## config.mk

```make
export PLATFORM = ihp-sg13g2
export DESIGN_NAME = reset_sequencer
export DESIGN_NICKNAME = d
export VERILOG_FILES = /design/src/rtl/reset_sequencer.sv
export SDC_FILE = /design/constraint.sdc
export NUM_CORES = 1
export LEC_CHECK = 0
export BUFFER_PORTS_ARGS = -buffer_cell sg13g2_buf_1
export CAP_MARGIN = 10
export CORE_AREA = 24 24 87 90
export CTS_CLUSTER_DIAMETER = 60
export DETAILED_ROUTE_END_ITERATION = 10
export DIE_AREA = 0 0 111 114
export GPL_ROUTABILITY_DRIVEN = 0
export PLACE_DENSITY = 0.74
export SLEW_MARGIN = 20
export SYNTH_ARGS = -nofsm -noshare
export SYNTH_HDL_FRONTEND = slang
export SYNTH_SLANG_ARGS = --single-unit
```

## constraint.sdc

```tcl
create_clock -name clk -period 0.8 [get_ports clk]
set_input_delay 0 -clock clk [delete_from_list [all_inputs] [get_ports clk]]
set_output_delay 0 -clock clk [all_outputs]
set_load 0.05 [all_outputs]
```

## src/rtl/reset_sequencer.sv

```systemverilog
// ---------------------------------------------------------------------------
// reset_sequencer
//   Multi-channel reset sequencer for the KC705 OV7670 design. Combines the
//   external reset, PLL lock and a software reset request into one request.
//   While a request is present, every channel is held in reset. Once the
//   request clears, the channels are released one at a time in a fixed order
//   (bit 0 first), for example clocking -> SCCB -> capture -> VGA. Any new
//   request restarts the whole sequence from a full hold period.
//
// Parameters
//   NUM_CH        number of active-high reset outputs (>=1)
//   HOLD_CYCLES   edges from the first request-free cycle to channel 0 release
//   STAGE_CYCLES  edges between consecutive channel releases
//   LOCK_FILTER   consecutive synced pll_locked=1 cycles needed for lock_ok
//
// Ports
//   clk          system clock
//   rst_n        asynchronous active-low reset
//   ext_reset    asynchronous active-high reset request (2-FF synchronised)
//   pll_locked   asynchronous PLL lock (2-FF synchronised, then filtered)
//   sw_reset     synchronous active-high request, a 1-cycle pulse suffices
//   reset_out    active-high channel resets, bit 0 released first
//   seq_done     high once every channel is released
//
// Build option
//   RESET_SEQ_CAUSE_EN  when defined, adds
//     reset_cause [2:0] = {sw, lock, ext} sources of the current/last episode
//     reset_count [7:0] saturating count of re-entries into ASSERT
// ---------------------------------------------------------------------------
`timescale 1ns/1ps

module reset_sequencer #(
    parameter int NUM_CH       = 4,
    parameter int HOLD_CYCLES  = 16,
    parameter int STAGE_CYCLES = 8,
    parameter int LOCK_FILTER  = 4
) (
    input  logic              clk,
    input  logic              rst_n,
    input  logic              ext_reset,
    input  logic              pll_locked,
    input  logic              sw_reset,
    output logic [NUM_CH-1:0] reset_out,
    output logic              seq_done
`ifdef RESET_SEQ_CAUSE_EN
    ,
    output logic [2:0]        reset_cause,
    output logic [7:0]        reset_count
`endif
);

    localparam int MAX_HS  = (HOLD_CYCLES > STAGE_CYCLES) ? HOLD_CYCLES : STAGE_CYCLES;
    localparam int MAX_ALL = (MAX_HS > LOCK_FILTER) ? MAX_HS : LOCK_FILTER;
    localparam int CNT_W   = $clog2(MAX_ALL + 1);

    // HOLD is entered one edge after T0, so its terminal count is two short
    // of HOLD_CYCLES. HOLD_CYCLES=1 never enters HOLD at all.
    localparam int HOLD_LAST_I = (HOLD_CYCLES >= 2) ? HOLD_CYCLES - 2 : 0;

    localparam logic [CNT_W-1:0] HOLD_LAST  = CNT_W'(HOLD_LAST_I);
    localparam logic [CNT_W-1:0] STAGE_LAST = CNT_W'(STAGE_CYCLES - 1);
    localparam logic [CNT_W-1:0] LOCK_LAST  = CNT_W'(LOCK_FILTER - 1);

    typedef enum logic [1:0] {
        ST_ASSERT,
        ST_HOLD,
        ST_STAGE,
        ST_RUN
    } state_e;

    // ---------------------------------------------------------------------
    // Input synchronisers
    // ---------------------------------------------------------------------
    logic ext_meta_q, ext_sync_q;
    logic lock_meta_q, lock_sync_q;

    // NOTE: the reset branch sits in the sensitivity list so the flops clear
    // without a clock; every sequential assignment is non-blocking so all
    // flops sample pre-edge values.
    always_ff @(posedge clk or negedge rst_n) begin
        if (!rst_n) begin
            ext_meta_q  <= 1'b1;   // external reset assumed active until proven otherwise
            ext_sync_q  <= 1'b1;
            lock_meta_q <= 1'b0;
            lock_sync_q <= 1'b0;
        end else begin
            ext_meta_q  <= ext_reset;
            ext_sync_q  <= ext_meta_q;
            lock_meta_q <= pll_locked;
            lock_sync_q <= lock_meta_q;
        end
    end

    // ---------------------------------------------------------------------
    // Lock filter
    // ---------------------------------------------------------------------
    logic [CNT_W-1:0] lock_cnt_q, lock_cnt_d;
    logic             lock_ok_q, lock_ok_d;
    logic             lock_ok;

    // NOTE: every always_comb output gets a default first so no path leaves
    // it unassigned, which would otherwise infer a latch.
    always_comb begin
        lock_cnt_d = lock_cnt_q;
        lock_ok_d  = lock_ok_q;
        if (!lock_sync_q) begin
            lock_cnt_d = '0;
            lock_ok_d  = 1'b0;
        end else if (!lock_ok_q) begin
            lock_cnt_d = lock_cnt_q + CNT_W'(1);
            if (lock_cnt_q == LOCK_LAST) begin
                lock_ok_d = 1'b1;
            end
        end
    end

    always_ff @(posedge clk or negedge rst_n) begin
        if (!rst_n) begin
            lock_cnt_q <= '0;
            lock_ok_q  <= 1'b0;
        end else begin
            lock_cnt_q <= lock_cnt_d;
            lock_ok_q  <= lock_ok_d;
        end
    end

    // Gating with the synced level drops lock_ok in the very first cycle the
    // lock is lost, rather than one edge later.
    assign lock_ok = lock_ok_q & lock_sync_q;

    logic req;
    assign req = ext_sync_q | ~lock_ok | sw_reset;

    // ---------------------------------------------------------------------
    // Sequencing FSM
    // ---------------------------------------------------------------------
    state_e           state_q, state_d;
    logic [CNT_W-1:0] cnt_q, cnt_d;
    logic [NUM_CH-1:0] reset_out_q, reset_out_d;
    logic             seq_done_q, seq_done_d;
    logic             do_release;

`ifdef RESET_SEQ_CAUSE_EN
    logic [2:0] cause_q, cause_d;
    logic [7:0] count_q, count_d;
    logic [2:0] src;
    assign src = {sw_reset, ~lock_ok, ext_sync_q};
`endif

    always_comb begin
        state_d     = state_q;
        cnt_d       = cnt_q;
        reset_out_d = reset_out_q;
        seq_done_d  = seq_done_q;
        do_release  = 1'b0;
`ifdef RESET_SEQ_CAUSE_EN
        cause_d     = cause_q;
        count_d     = count_q;
`endif

        if (req) begin
            state_d     = ST_ASSERT;
            cnt_d       = '0;
            reset_out_d = '1;
            seq_done_d  = 1'b0;
`ifdef RESET_SEQ_CAUSE_EN
            if (state_q != ST_ASSERT) begin
                // A fresh episode: remember only what triggered it.
                cause_d = src;
                if (count_q != 8'hFF) begin
                    count_d = count_q + 8'd1;
                end
            end else begin
                cause_d = cause_q | src;
            end
`endif
        end else begin
            case (state_q)
                ST_ASSERT: begin
                    if (HOLD_CYCLES == 1) begin
                        do_release = 1'b1;
                    end else begin
                        state_d = ST_HOLD;
                        cnt_d   = '0;
                    end
                end
                ST_HOLD: begin
                    if (cnt_q == HOLD_LAST) begin
                        do_release = 1'b1;
                    end else begin
                        cnt_d = cnt_q + CNT_W'(1);
                    end
                end
                ST_STAGE: begin
                    if (cnt_q == STAGE_LAST) begin
                        do_release = 1'b1;
                    end else begin
                        cnt_d = cnt_q + CNT_W'(1);
                    end
                end
                default: ;  // ST_RUN holds until the next request
            endcase

            if (do_release) begin
                // Shifting a zero in from the bottom releases the lowest
                // still-asserted channel and keeps the vector a thermometer.
                reset_out_d = reset_out_q << 1;
                cnt_d       = '0;
                if (reset_out_d == '0) begin
                    state_d    = ST_RUN;
                    seq_done_d = 1'b1;
                end else begin
                    state_d = ST_STAGE;
                end
            end
        end
    end

    always_ff @(posedge clk or negedge rst_n) begin
        if (!rst_n) begin
            state_q     <= ST_ASSERT;
            cnt_q       <= '0;
            reset_out_q <= '1;
            seq_done_q  <= 1'b0;
        end else begin
            state_q     <= state_d;
            cnt_q       <= cnt_d;
            reset_out_q <= reset_out_d;
            seq_done_q  <= seq_done_d;
        end
    end

    assign reset_out = reset_out_q;
    assign seq_done  = seq_done_q;

`ifdef RESET_SEQ_CAUSE_EN
    always_ff @(posedge clk or negedge rst_n) begin
        if (!rst_n) begin
            cause_q <= 3'b010;   // lock is never ok straight out of reset
            count_q <= 8'd0;
        end else begin
            cause_q <= cause_d;
            count_q <= count_d;
        end
    end

    assign reset_cause = cause_q;
    assign reset_count = count_q;
`endif

endmodule

```

==> reports/results.ini, run 1 <==
[pwr]
leakage_nw=102
seq_power_share_pct=76.4
swShare_pct=14.5
p_sw_mw=0.292
pwr-share-comb_pct=4.8
fin_total_pwr_mw=2.01
clockPowerShare_pct=18.8
vdd_drop_max_uv=8100
p_int_mw=1.71
powerDensity_nw_per_um2=840

[critical_path]
path_max_fanout=4
crit_type=register to register
path_cells=nor2b_2 > a22oi_1 > buf_1 > buf_2 > o21ai_1 > and2_1
arrival_ps=1030
cpPeakStageDelay_ps=220
cp-end-kind=register
r2r_cells=6
cp-start-kind=register
slowest_stage=dfrbpq_2
worstPathRequired_ps=880

[place]
portBuffers=9
hpwl_um=2340
dp.cells=143
dpl_cell_area_um2=2180
place_ws_ps=-87.0

[logic_synthesis]
yosysMostFrequentCell=dfrbpq_1
synth_area_um2=1950
synth_common_cells=dfrbpq_1 (22), o21ai_1 (13), inv_1 (11)
synth_cell_types=26
synth_area_leaders=dfrbpq_1 (55%), o21ai_1 (6.0%), and2_1 (4.7%)
synth_ff_type=dfrbpq_1
synth_cells=113
synth_seq_cells=22
syn-num-nets=118
yosysSeqAreaShare_pct=55.3
synth_top_area_cell=dfrbpq_1
synth_top_area_share_pct=55.3
syn_avg_cell_area_um2=17.3
yosys_warnings=1

[timing]
rsz0062_at_grt=true
drv_fanout=0
fmax_ghz=1.06
setup_ws_ps=-147
slew-limit-headroom_pct=91.2
hold_viol_final=0
post-route-period-util_pct=118
finClkSkew_ps=8.54
finalMaxSlewViolations=0
post-route-min-period_ps=947
finalSetupViolations=12
worst_pin_slew_ps=221
tns_ps=-1380

[cells_and_area]
fin_area_um2=2390
seq_area_um2=1100
finish.net_count=164
antennaDiodeCount=0
syn2layout_area_growth_pct=22.4
fill_cells=194
instances_no_fill=160
layout-drive-gt1-share_pct=23.1
multi_input_area_um2=777

[clocking]
htree_levels=2
clock_sinks=22
cts_buffers=5
path_clk_slew_ps=70
cts_root_buf=buf_2
cts_tree=done
insertion_delay_ps=190
clockBufferDepth=2

[route]
drt_first_pass_iters=4
antenna_left=0
wire_per_inst_um=20.2
via_count=904
drc_errors=0
detail_route.vias_per_cell=5.65
wl_um=3240
drt_first_iter_violations=53

[floorplanning]
dieArea_um2=12700
die_w_um=111
core_area_um2=3800
start_util_pct=51.3
rows=16
die_h_um=114
ios=10
tap_cells=0

[hold_path]
worstHoldPathType=input port to async pin

[outcome]
violations=negative setup slack
status=complete, but fails checks

[global_routing]
grt_pass1_wl_um=5260
grt_antenna_before_repair=0
grt_start_max_net_pins=9
track_usage_pct=3.78
grt_pass1_vias=883
grt.overflow.total=0

[run]
drv_cap=0

-- repair_timing --
| action | CTS | global route |
|---|---|---|
| endpoints found under the hold margin | 2 | 0 |
| resized for setup | 6 | 13 |
| setup buffers | 2 | 5 |
| pin swaps | 15 | 13 |
| gates cloned | 0 | 0 |
| setup endpoints to repair | 12 | 16 |
| hold buffers | 2 | 0 |
-- path summary, 6_finish.rpt --
| check | start | end | slack, ps |
|---|---|---|---|
| worst max-delay path | cnt_q[0] | state_q[1] | -150 |
| worst min-delay path | rst_n | state_q[1] | 80 |
| worst max register to register | cnt_q[0] | state_q[1] | -150 |
| worst min register to register | ext_meta_q | ext_sync_q | 200 |
| max in group asynchronous | rst_n | lock_cnt_q[3] | 510 |
| min in group clk | sw_reset | cnt_q[3] | 120 |
-- final cells by class --
| class | instances | area share [%] |
|---|---|---|
| Clock buffer | 6 | 2.20 |
| Clock inverter | 2 | 0.456 |
| Inverter | 11 | 2.74 |
| Multi-Input combinational cell | 76 | 32.5 |
| Sequential cell | 22 | 45.9 |
| Timing Repair Buffer | 43 | 16.2 |
-- registers in the layout, summed over array words and instances, names as in the netlist --
register     flops
lock_meta_q      1
lock_ok_q        1
ext_sync_q       1
seq_done         1
lock_sync_q      1
reset_out        4
cnt_q            5
state_q          2
ext_meta_q       1
lock_cnt_q       5
-- cell families (layout without fill, tap and decap cells) --
logic type / after synthesis / in the layout / synth area share, %
and+or+nand+nor: 48 / 48 / 23.6
AOI/OAI and AO/OA: 23 / 23 / 11.2
DFF: 22 / 22 / 55.3
buffers and inverters: 15 / 62 / 6.23
xor gates and xnor gates: 5 / 5 / 3.72
-- stage by stage --
stage / hold slack (ps) / utilization [%]
2_1_floorplan: 32.2 / -
3_3_place_gp: 83.5 / 57.3
3_5_place_dp: 85.8 / 57.3
4_1_cts: 78.5 / 60.6
5_1_grt: 66.5 / 62.8
6_report: 75.6 / 62.8
-- layer usage --
layer   share of wire [%]  GRT usage [%]  wire length (µm)  vias up
Metal1                  -              -                 -      491
Metal2                 59           10.2              1920      401
Metal3                 39           5.46              1250       12
Metal4                2.1          0.116                68        0
Metal5                  0              0                 0        -
-- placed cells by master, fill, tap and decap left out, types with 2 or more instances in the layout --
master and instances:
xnor2_1 3, xor2_1 2, buf_1 30, dlygate4sd3_1 2
buf_2 14, or2_1 2, dfrbpq_2 10, and2_1 9
nor2b_1 2, nand2_2 2, buf_8 2, and3_1 2
inv_1 12, nand2_1 4, nand3_1 7, o21ai_1 13
nor2b_2 2, a21oi_1 6, dfrbpq_1 12, nand2b_1 3
nand3b_1 3, a21o_1 2, nor2_1 2, nand4_1 4
-- power groups by stage --
stage / registers, mW / clock network (mW) / logic, mW
after CTS: 1.53 / 0.393 / 0.0846
after global placement: 1.55 / 0 / 0.0746
final: 1.53 / 0.376 / 0.0962
after floorplan: 1.56 / 0 / 0.0407
after detailed placement: 1.55 / 0 / 0.0775
after global routing: 1.53 / 0.444 / 0.107
-- critical path: cells and delay by family (launching register included) --
family	cells	cell delay, ps
AND/OR/NAND/NOR	2	220
buffers and inverters	2	190
flip-flops	1	220
AO/OA/AOI/OAI	2	210
Note: power is estimated with default switching activity, not from simulation.
==> run 2: changes to the inputs <==
Settings changed: CTS_BUF_LIST set to sg13g2_buf_4 sg13g2_buf_8 sg13g2_buf_16.
==> run 2 against run 1 <==
  * The flow still finishes with violations (negative setup slack)
  * Clock skew down 3.9 ps
  * Highest routed layer unchanged
  * Routed wire length is 4.9% lower
  * Clock power is 28% higher
  * Non-clock buffer count fell by 1
  * First-iteration DRC count is 19% higher
  * Register-to-register slack better by 20 ps
  * Global-route usage decreased by 0.16 points
  * Sequential share of layout area down 0.35 points
  * Combinational power about the same
  * Critical path depth shrank 1
  * Die area unchanged
  * Sequential power about the same
==> reports/results.ini, run 2 (synthesized netlist as in run 1, its figures left out) <==
[outcome]
status=complete, but fails checks
violations=negative setup slack

[critical_path]
path_max_fanout=6  ; +2
path_cells=nor2b_2 > a22oi_1 > buf_2 > nand3b_1 > a21oi_1
cp-start-kind=register
slowest_stage=dfrbpq_2
r2r_cells=5  ; -1
cpPeakStageDelay_ps=210  ; about the same
reg2reg_slack_ps=-120  ; +20 ps
worstPathRequired_ps=860  ; -20 ps
rr_endpoint=reset_out[3]
cp-end-kind=register
path_delay_family=compound AO/OA/AOI/OAI gates
reg2reg_from=cnt_q[0]
crit_type=register to register
worst-path-buf-inv=1  ; -1
startpoint=cnt_q[0]
arrival_ps=980  ; -50 ps

[pwr]
vdd_drop_max_uv=8940  ; +10%
leakage_nw=103  ; +1.8%
powerDensity_nw_per_um2=882  ; +5.0%

[floorplanning]
core_area_um2=3800  ; unchanged
ios=10  ; unchanged
die_h_um=114  ; unchanged
tap_cells=0  ; unchanged
die_w_um=111  ; unchanged
start_util_pct=51.3  ; unchanged
dieArea_um2=12700  ; unchanged
rows=16  ; unchanged

[route]
drt_first_pass_iters=4  ; unchanged
detail_route.vias_per_cell=5.57  ; -1.5%
via_count=885  ; -2.1%
wire_per_inst_um=19.4  ; -4.3%
drc_errors=0  ; unchanged
antenna_left=0  ; unchanged
wl_um=3080  ; -4.9%
drt_first_iter_violations=63  ; +19%

[place]
hpwl_um=2340  ; unchanged
place_ws_ps=-87.0  ; unchanged
portBuffers=9  ; unchanged
dp.cells=143  ; unchanged

[global_routing]
grt_antenna_before_repair=0  ; unchanged
track_usage_pct=3.62  ; -0.16 points
grt_start_max_net_pins=9  ; unchanged
grt_pass1_vias=864  ; -2.2%
grt.overflow.total=0  ; unchanged
grt_pass1_wl_um=5050  ; -3.8%

[timing]
drv_fanout=0  ; unchanged
post-route-period-util_pct=115  ; -3.0 points
finalMaxSlewViolations=0  ; unchanged
fmax_ghz=1.08  ; +2.6%
slew-limit-headroom_pct=91.2  ; about the same
worst_pin_slew_ps=221  ; +0.0508 ps
post-route-min-period_ps=923  ; -24.3 ps
finalSetupViolations=12  ; unchanged
setup_ws_ps=-123  ; +24.3 ps
rsz0062_at_grt=true
hold_viol_final=0  ; unchanged
finClkSkew_ps=4.60  ; -3.94 ps

[cells_and_area]
syn2layout_area_growth_pct=23.3
layout-drive-gt1-share_pct=23.3  ; +0.15 points
final_common_cell=buf_1
fill_cells=182  ; -6.2%
antennaDiodeCount=0  ; unchanged
seq_area_um2=1100  ; unchanged
multi_input_area_um2=777  ; unchanged
layout_common_cells=buf_1 (28), inv_1 (13), o21ai_1 (13), dfrbpq_1 (12), dfrbpq_2 (10)
finish.net_count=163  ; -0.61%
instances_no_fill=159  ; -0.63%

[clocking]
clockBufferDepth=2  ; unchanged
htree_levels=2  ; unchanged
cts_root_buf=buf_4
clock_sinks=22  ; unchanged
cts_tree=done
cts_buffers=5  ; unchanged
insertion_delay_ps=190  ; about the same
path_clk_slew_ps=40  ; -30 ps

[hold_path]
worstHoldPathType=input port to async pin

[run]
drv_cap=0  ; unchanged

==> run 2: changes by cell type in the layout (fill, tap and decap cells not counted) <==
cell   change
buf_1      -2
buf_2      -5
inv_1      +1
buf_4      +5
==> run 2: cell type report <==
class / instances / area share (%)
clock inverters: 3 / 0.679
flip-flops and latches: 22 / 45.6
clock buffers: 5 / 3.02
repair buffers: 42 / 15.8
multi-input cells: 76 / 32.3
inverters: 11 / 2.71
==> run 2: how the worst max path moves through the flow <==
stage	end	slack [ps]	cells past startpoint
2_1_floorplan	state_q[1]	2	5
3_3_place_gp	cnt_q[4]	-60	5
3_5_place_dp	cnt_q[3]	-90	6
4_1_cts	cnt_q[4]	-90	5
5_1_grt	reset_out[3]	-200	5
6_report	reset_out[3]	-120	5
==> run 2: routing by layer <==
metal	global-route usage, %	vias up	wire length [µm]
Metal1	-	490	-
Metal2	9.56	383	1800
Metal3	5.46	12	1250
Metal4	0	0	34
Metal5	0	-	0
==> run 2: power breakdown <==
group / internal (mW) / switching (mW)
combinational: 0.0501 / 0.0458
sequential: 1.53 / 0.0154
clock: 0.242 / 0.241
total: 1.82 / 0.303
==> run 2: what timing repair did <==
| action | CTS | global route |
|---|---|---|
| hold buffers | 2 | 0 |
| pin swaps | 19 | 14 |
| endpoints found under the hold margin | 2 | 0 |
| setup endpoints to repair | 12 | 15 |
| resized for setup | 6 | 13 |
| setup buffers | 2 | 4 |
==> run 2: metrics by stage <==
step                power [mW]  area [µm²]  hold WS [ps]  TNS (ps)  utilization, %
floorplan                 1.60        1960          32.2         0               -
global route              2.20        2410          89.0     -1760            63.3
CTS                       2.12        2320          89.2      -654            61.1
detailed placement        1.63        2180          85.8      -618            57.3
finish                    2.12        2410          80.0     -1010            63.3
global placement          1.63        2180          83.5      -336            57.3
==> run 3: changes to the inputs <==
Settings changed: CAP_MARGIN 10 to not set, RECOVER_POWER set to 50.
==> run 3 against run 2 <==
  * Non-clock buffer count stayed put
  * The flow still finishes with violations (negative setup slack)
  * Global-route usage stayed put
  * Clock power hardly changed
  * Register-to-register slack hardly changed
  * Highest routed layer unchanged
  * Design area is 0.15% lower
  * Total power hardly changed
  * Count of clock-buffer cells in the layout stayed put
  * Critical path type unchanged
  * Utilization is 0.096 points lower
  * Sequential share of layout area is 0.069 points higher
  * Final cell count stayed put
==> reports/results.ini, run 3 (synthesized netlist as in run 1, its figures left out) <==
[timing]
finClkSkew_ps=4.71  ; +0.120 ps
tns_ps=-1010  ; -0.930 ps
finalMaxSlewViolations=0  ; unchanged
fmax_ghz=1.08  ; about the same
drv_fanout=0  ; unchanged
hold_ws_ps=75.4  ; -4.57 ps
finalSetupViolations=12  ; unchanged
rsz0062_at_grt=true
slew-limit-headroom_pct=90.8  ; -0.39 points
setup_ws_ps=-124  ; -0.822 ps
post-route-period-util_pct=115  ; about the same
hold_viol_final=0  ; unchanged
worst_pin_slew_ps=231  ; +9.74 ps
post-route-min-period_ps=924  ; +0.822 ps

[route]
antenna_left=0  ; unchanged
via_count=887  ; +0.23%
drt_first_pass_iters=4  ; unchanged
wire_per_inst_um=19.3  ; about the same
detail_route.vias_per_cell=5.58  ; +0.23%
drc_errors=0  ; unchanged
wl_um=3080  ; about the same
drt_first_iter_violations=64  ; +1.6%

[cells_and_area]
layout_common_cells=buf_1 (30), inv_1 (13), o21ai_1 (13), dfrbpq_1 (12), dfrbpq_2 (10)
layout-drive-gt1-share_pct=22.0  ; -1.3 points
fill_cells=184  ; +1.1%
seq_area_um2=1100  ; unchanged
antennaDiodeCount=0  ; unchanged
final_common_cell=buf_1
multi_input_area_um2=777  ; unchanged
instances_no_fill=159  ; unchanged
finish.net_count=163  ; unchanged
syn2layout_area_growth_pct=23.2
finish.utilization_pct=63.2  ; -0.096 points

[floorplanning]
start_util_pct=51.3  ; unchanged
dieArea_um2=12700  ; unchanged
ios=10  ; unchanged
core_area_um2=3800  ; unchanged
die_w_um=111  ; unchanged
die_h_um=114  ; unchanged
tap_cells=0  ; unchanged
rows=16  ; unchanged

[outcome]
violations=negative setup slack
status=complete, but fails checks

[clocking]
cts_root_buf=buf_4
cts_tree=done
path_clk_slew_ps=40  ; about the same
insertion_delay_ps=190  ; about the same
clock_sinks=22  ; unchanged
cts_buffers=5  ; unchanged
htree_levels=2  ; unchanged
clockBufferDepth=2  ; unchanged

[global_routing]
grt.overflow.total=0  ; unchanged
use_metal4_pct=0  ; unchanged
use_metal3_pct=5.46  ; unchanged
busiest_layer=Metal2
grt_start_max_net_pins=9  ; unchanged
grt_antenna_before_repair=0  ; unchanged
track_usage_pct=3.62  ; unchanged
grt_pass1_wl_um=5050  ; unchanged
grt.metal2_usage_pct=9.56  ; unchanged
grt_pass1_vias=864  ; unchanged

[pwr]
p_sw_mw=0.302  ; -0.14%
p_int_mw=1.82  ; about the same
powerDensity_nw_per_um2=882  ; about the same
swShare_pct=14.3  ; about the same
vdd_drop_max_uv=8940  ; about the same
seq_power_share_pct=72.8  ; about the same
clockPowerShare_pct=22.8  ; about the same
pwr-share-comb_pct=4.5  ; about the same
leakage_nw=103  ; -0.14%

[critical_path]
worstPathRequired_ps=860  ; about the same
r2r_cells=5  ; unchanged
path_max_fanout=6  ; unchanged
cpPeakStageDelay_ps=210  ; about the same
crit_type=register to register
path_cells=nor2b_2 > a22oi_1 > buf_2 > nand3b_1 > a21oi_1
worst-path-buf-inv=1  ; unchanged
cp-end-kind=register
slowest_stage=dfrbpq_2
reg2reg_slack_ps=-120  ; about the same
path_delay_family=compound AO/OA/AOI/OAI gates
path_depth=5  ; unchanged
cp-start-kind=register
arrival_ps=980  ; about the same

[place]
place_ws_ps=-87.0  ; unchanged
dp.cells=143  ; unchanged
portBuffers=9  ; unchanged
hpwl_um=2340  ; unchanged

[hold_path]
worstHoldPathType=input port to async pin

[run]
drv_cap=0  ; unchanged

[run 3: cell count changes in the layout (fill, tap and decap cells not counted)]
cell   change
buf_2      -2
buf_1      +2
[run 3: layer usage]
layer	up-vias	wire, µm
Metal3	12	1250
Metal1	490	-
Metal4	0	34
Metal2	385	1790
Metal5	-	0
[run 3: worst paths after layout]
kind                                 start       endpoint
worst min-delay path                 rst_n     state_q[1]
worst min register to register  ext_meta_q     ext_sync_q
worst max register to register    cnt_q[0]   reset_out[3]
max in group asynchronous            rst_n  lock_cnt_q[3]
worst max-delay path              cnt_q[0]   reset_out[3]
min in group clk                  sw_reset       cnt_q[3]
[run 3: metrics by stage]
step / power (mW) / area (µm²)
5_1_grt: 2.20 / 2400
3_3_place_gp: 1.63 / 2180
4_1_cts: 2.12 / 2320
3_5_place_dp: 1.63 / 2180
2_1_floorplan: 1.60 / 1960
6_report: 2.12 / 2400
[run 3: cell type report]
class / count / area share [%]
inverter: 11 / 2.72
timing repair buffer: 42 / 15.6
sequential: 22 / 45.6
multi-input combinational: 76 / 32.3
clock inverter: 3 / 0.680
clock buffer: 5 / 3.02
[run 3: power by group through the flow]
stage	clock network [mW]	logic (mW)	registers, mW
floorplan	0	0.0407	1.56
global placement	0	0.0746	1.55
detailed placement	0	0.0775	1.55
CTS	0.501	0.0848	1.54
global route	0.550	0.106	1.54
finish	0.483	0.0947	1.54
[run 3: repair_timing]
| item | in CTS | in global routing |
|---|---|---|
| resized for setup | 6 | 13 |
| setup endpoints to repair | 12 | 15 |
| pin swaps | 19 | 14 |
| endpoints found under the hold margin | 2 | 0 |
| hold buffers | 2 | 0 |
| setup buffers | 2 | 4 |
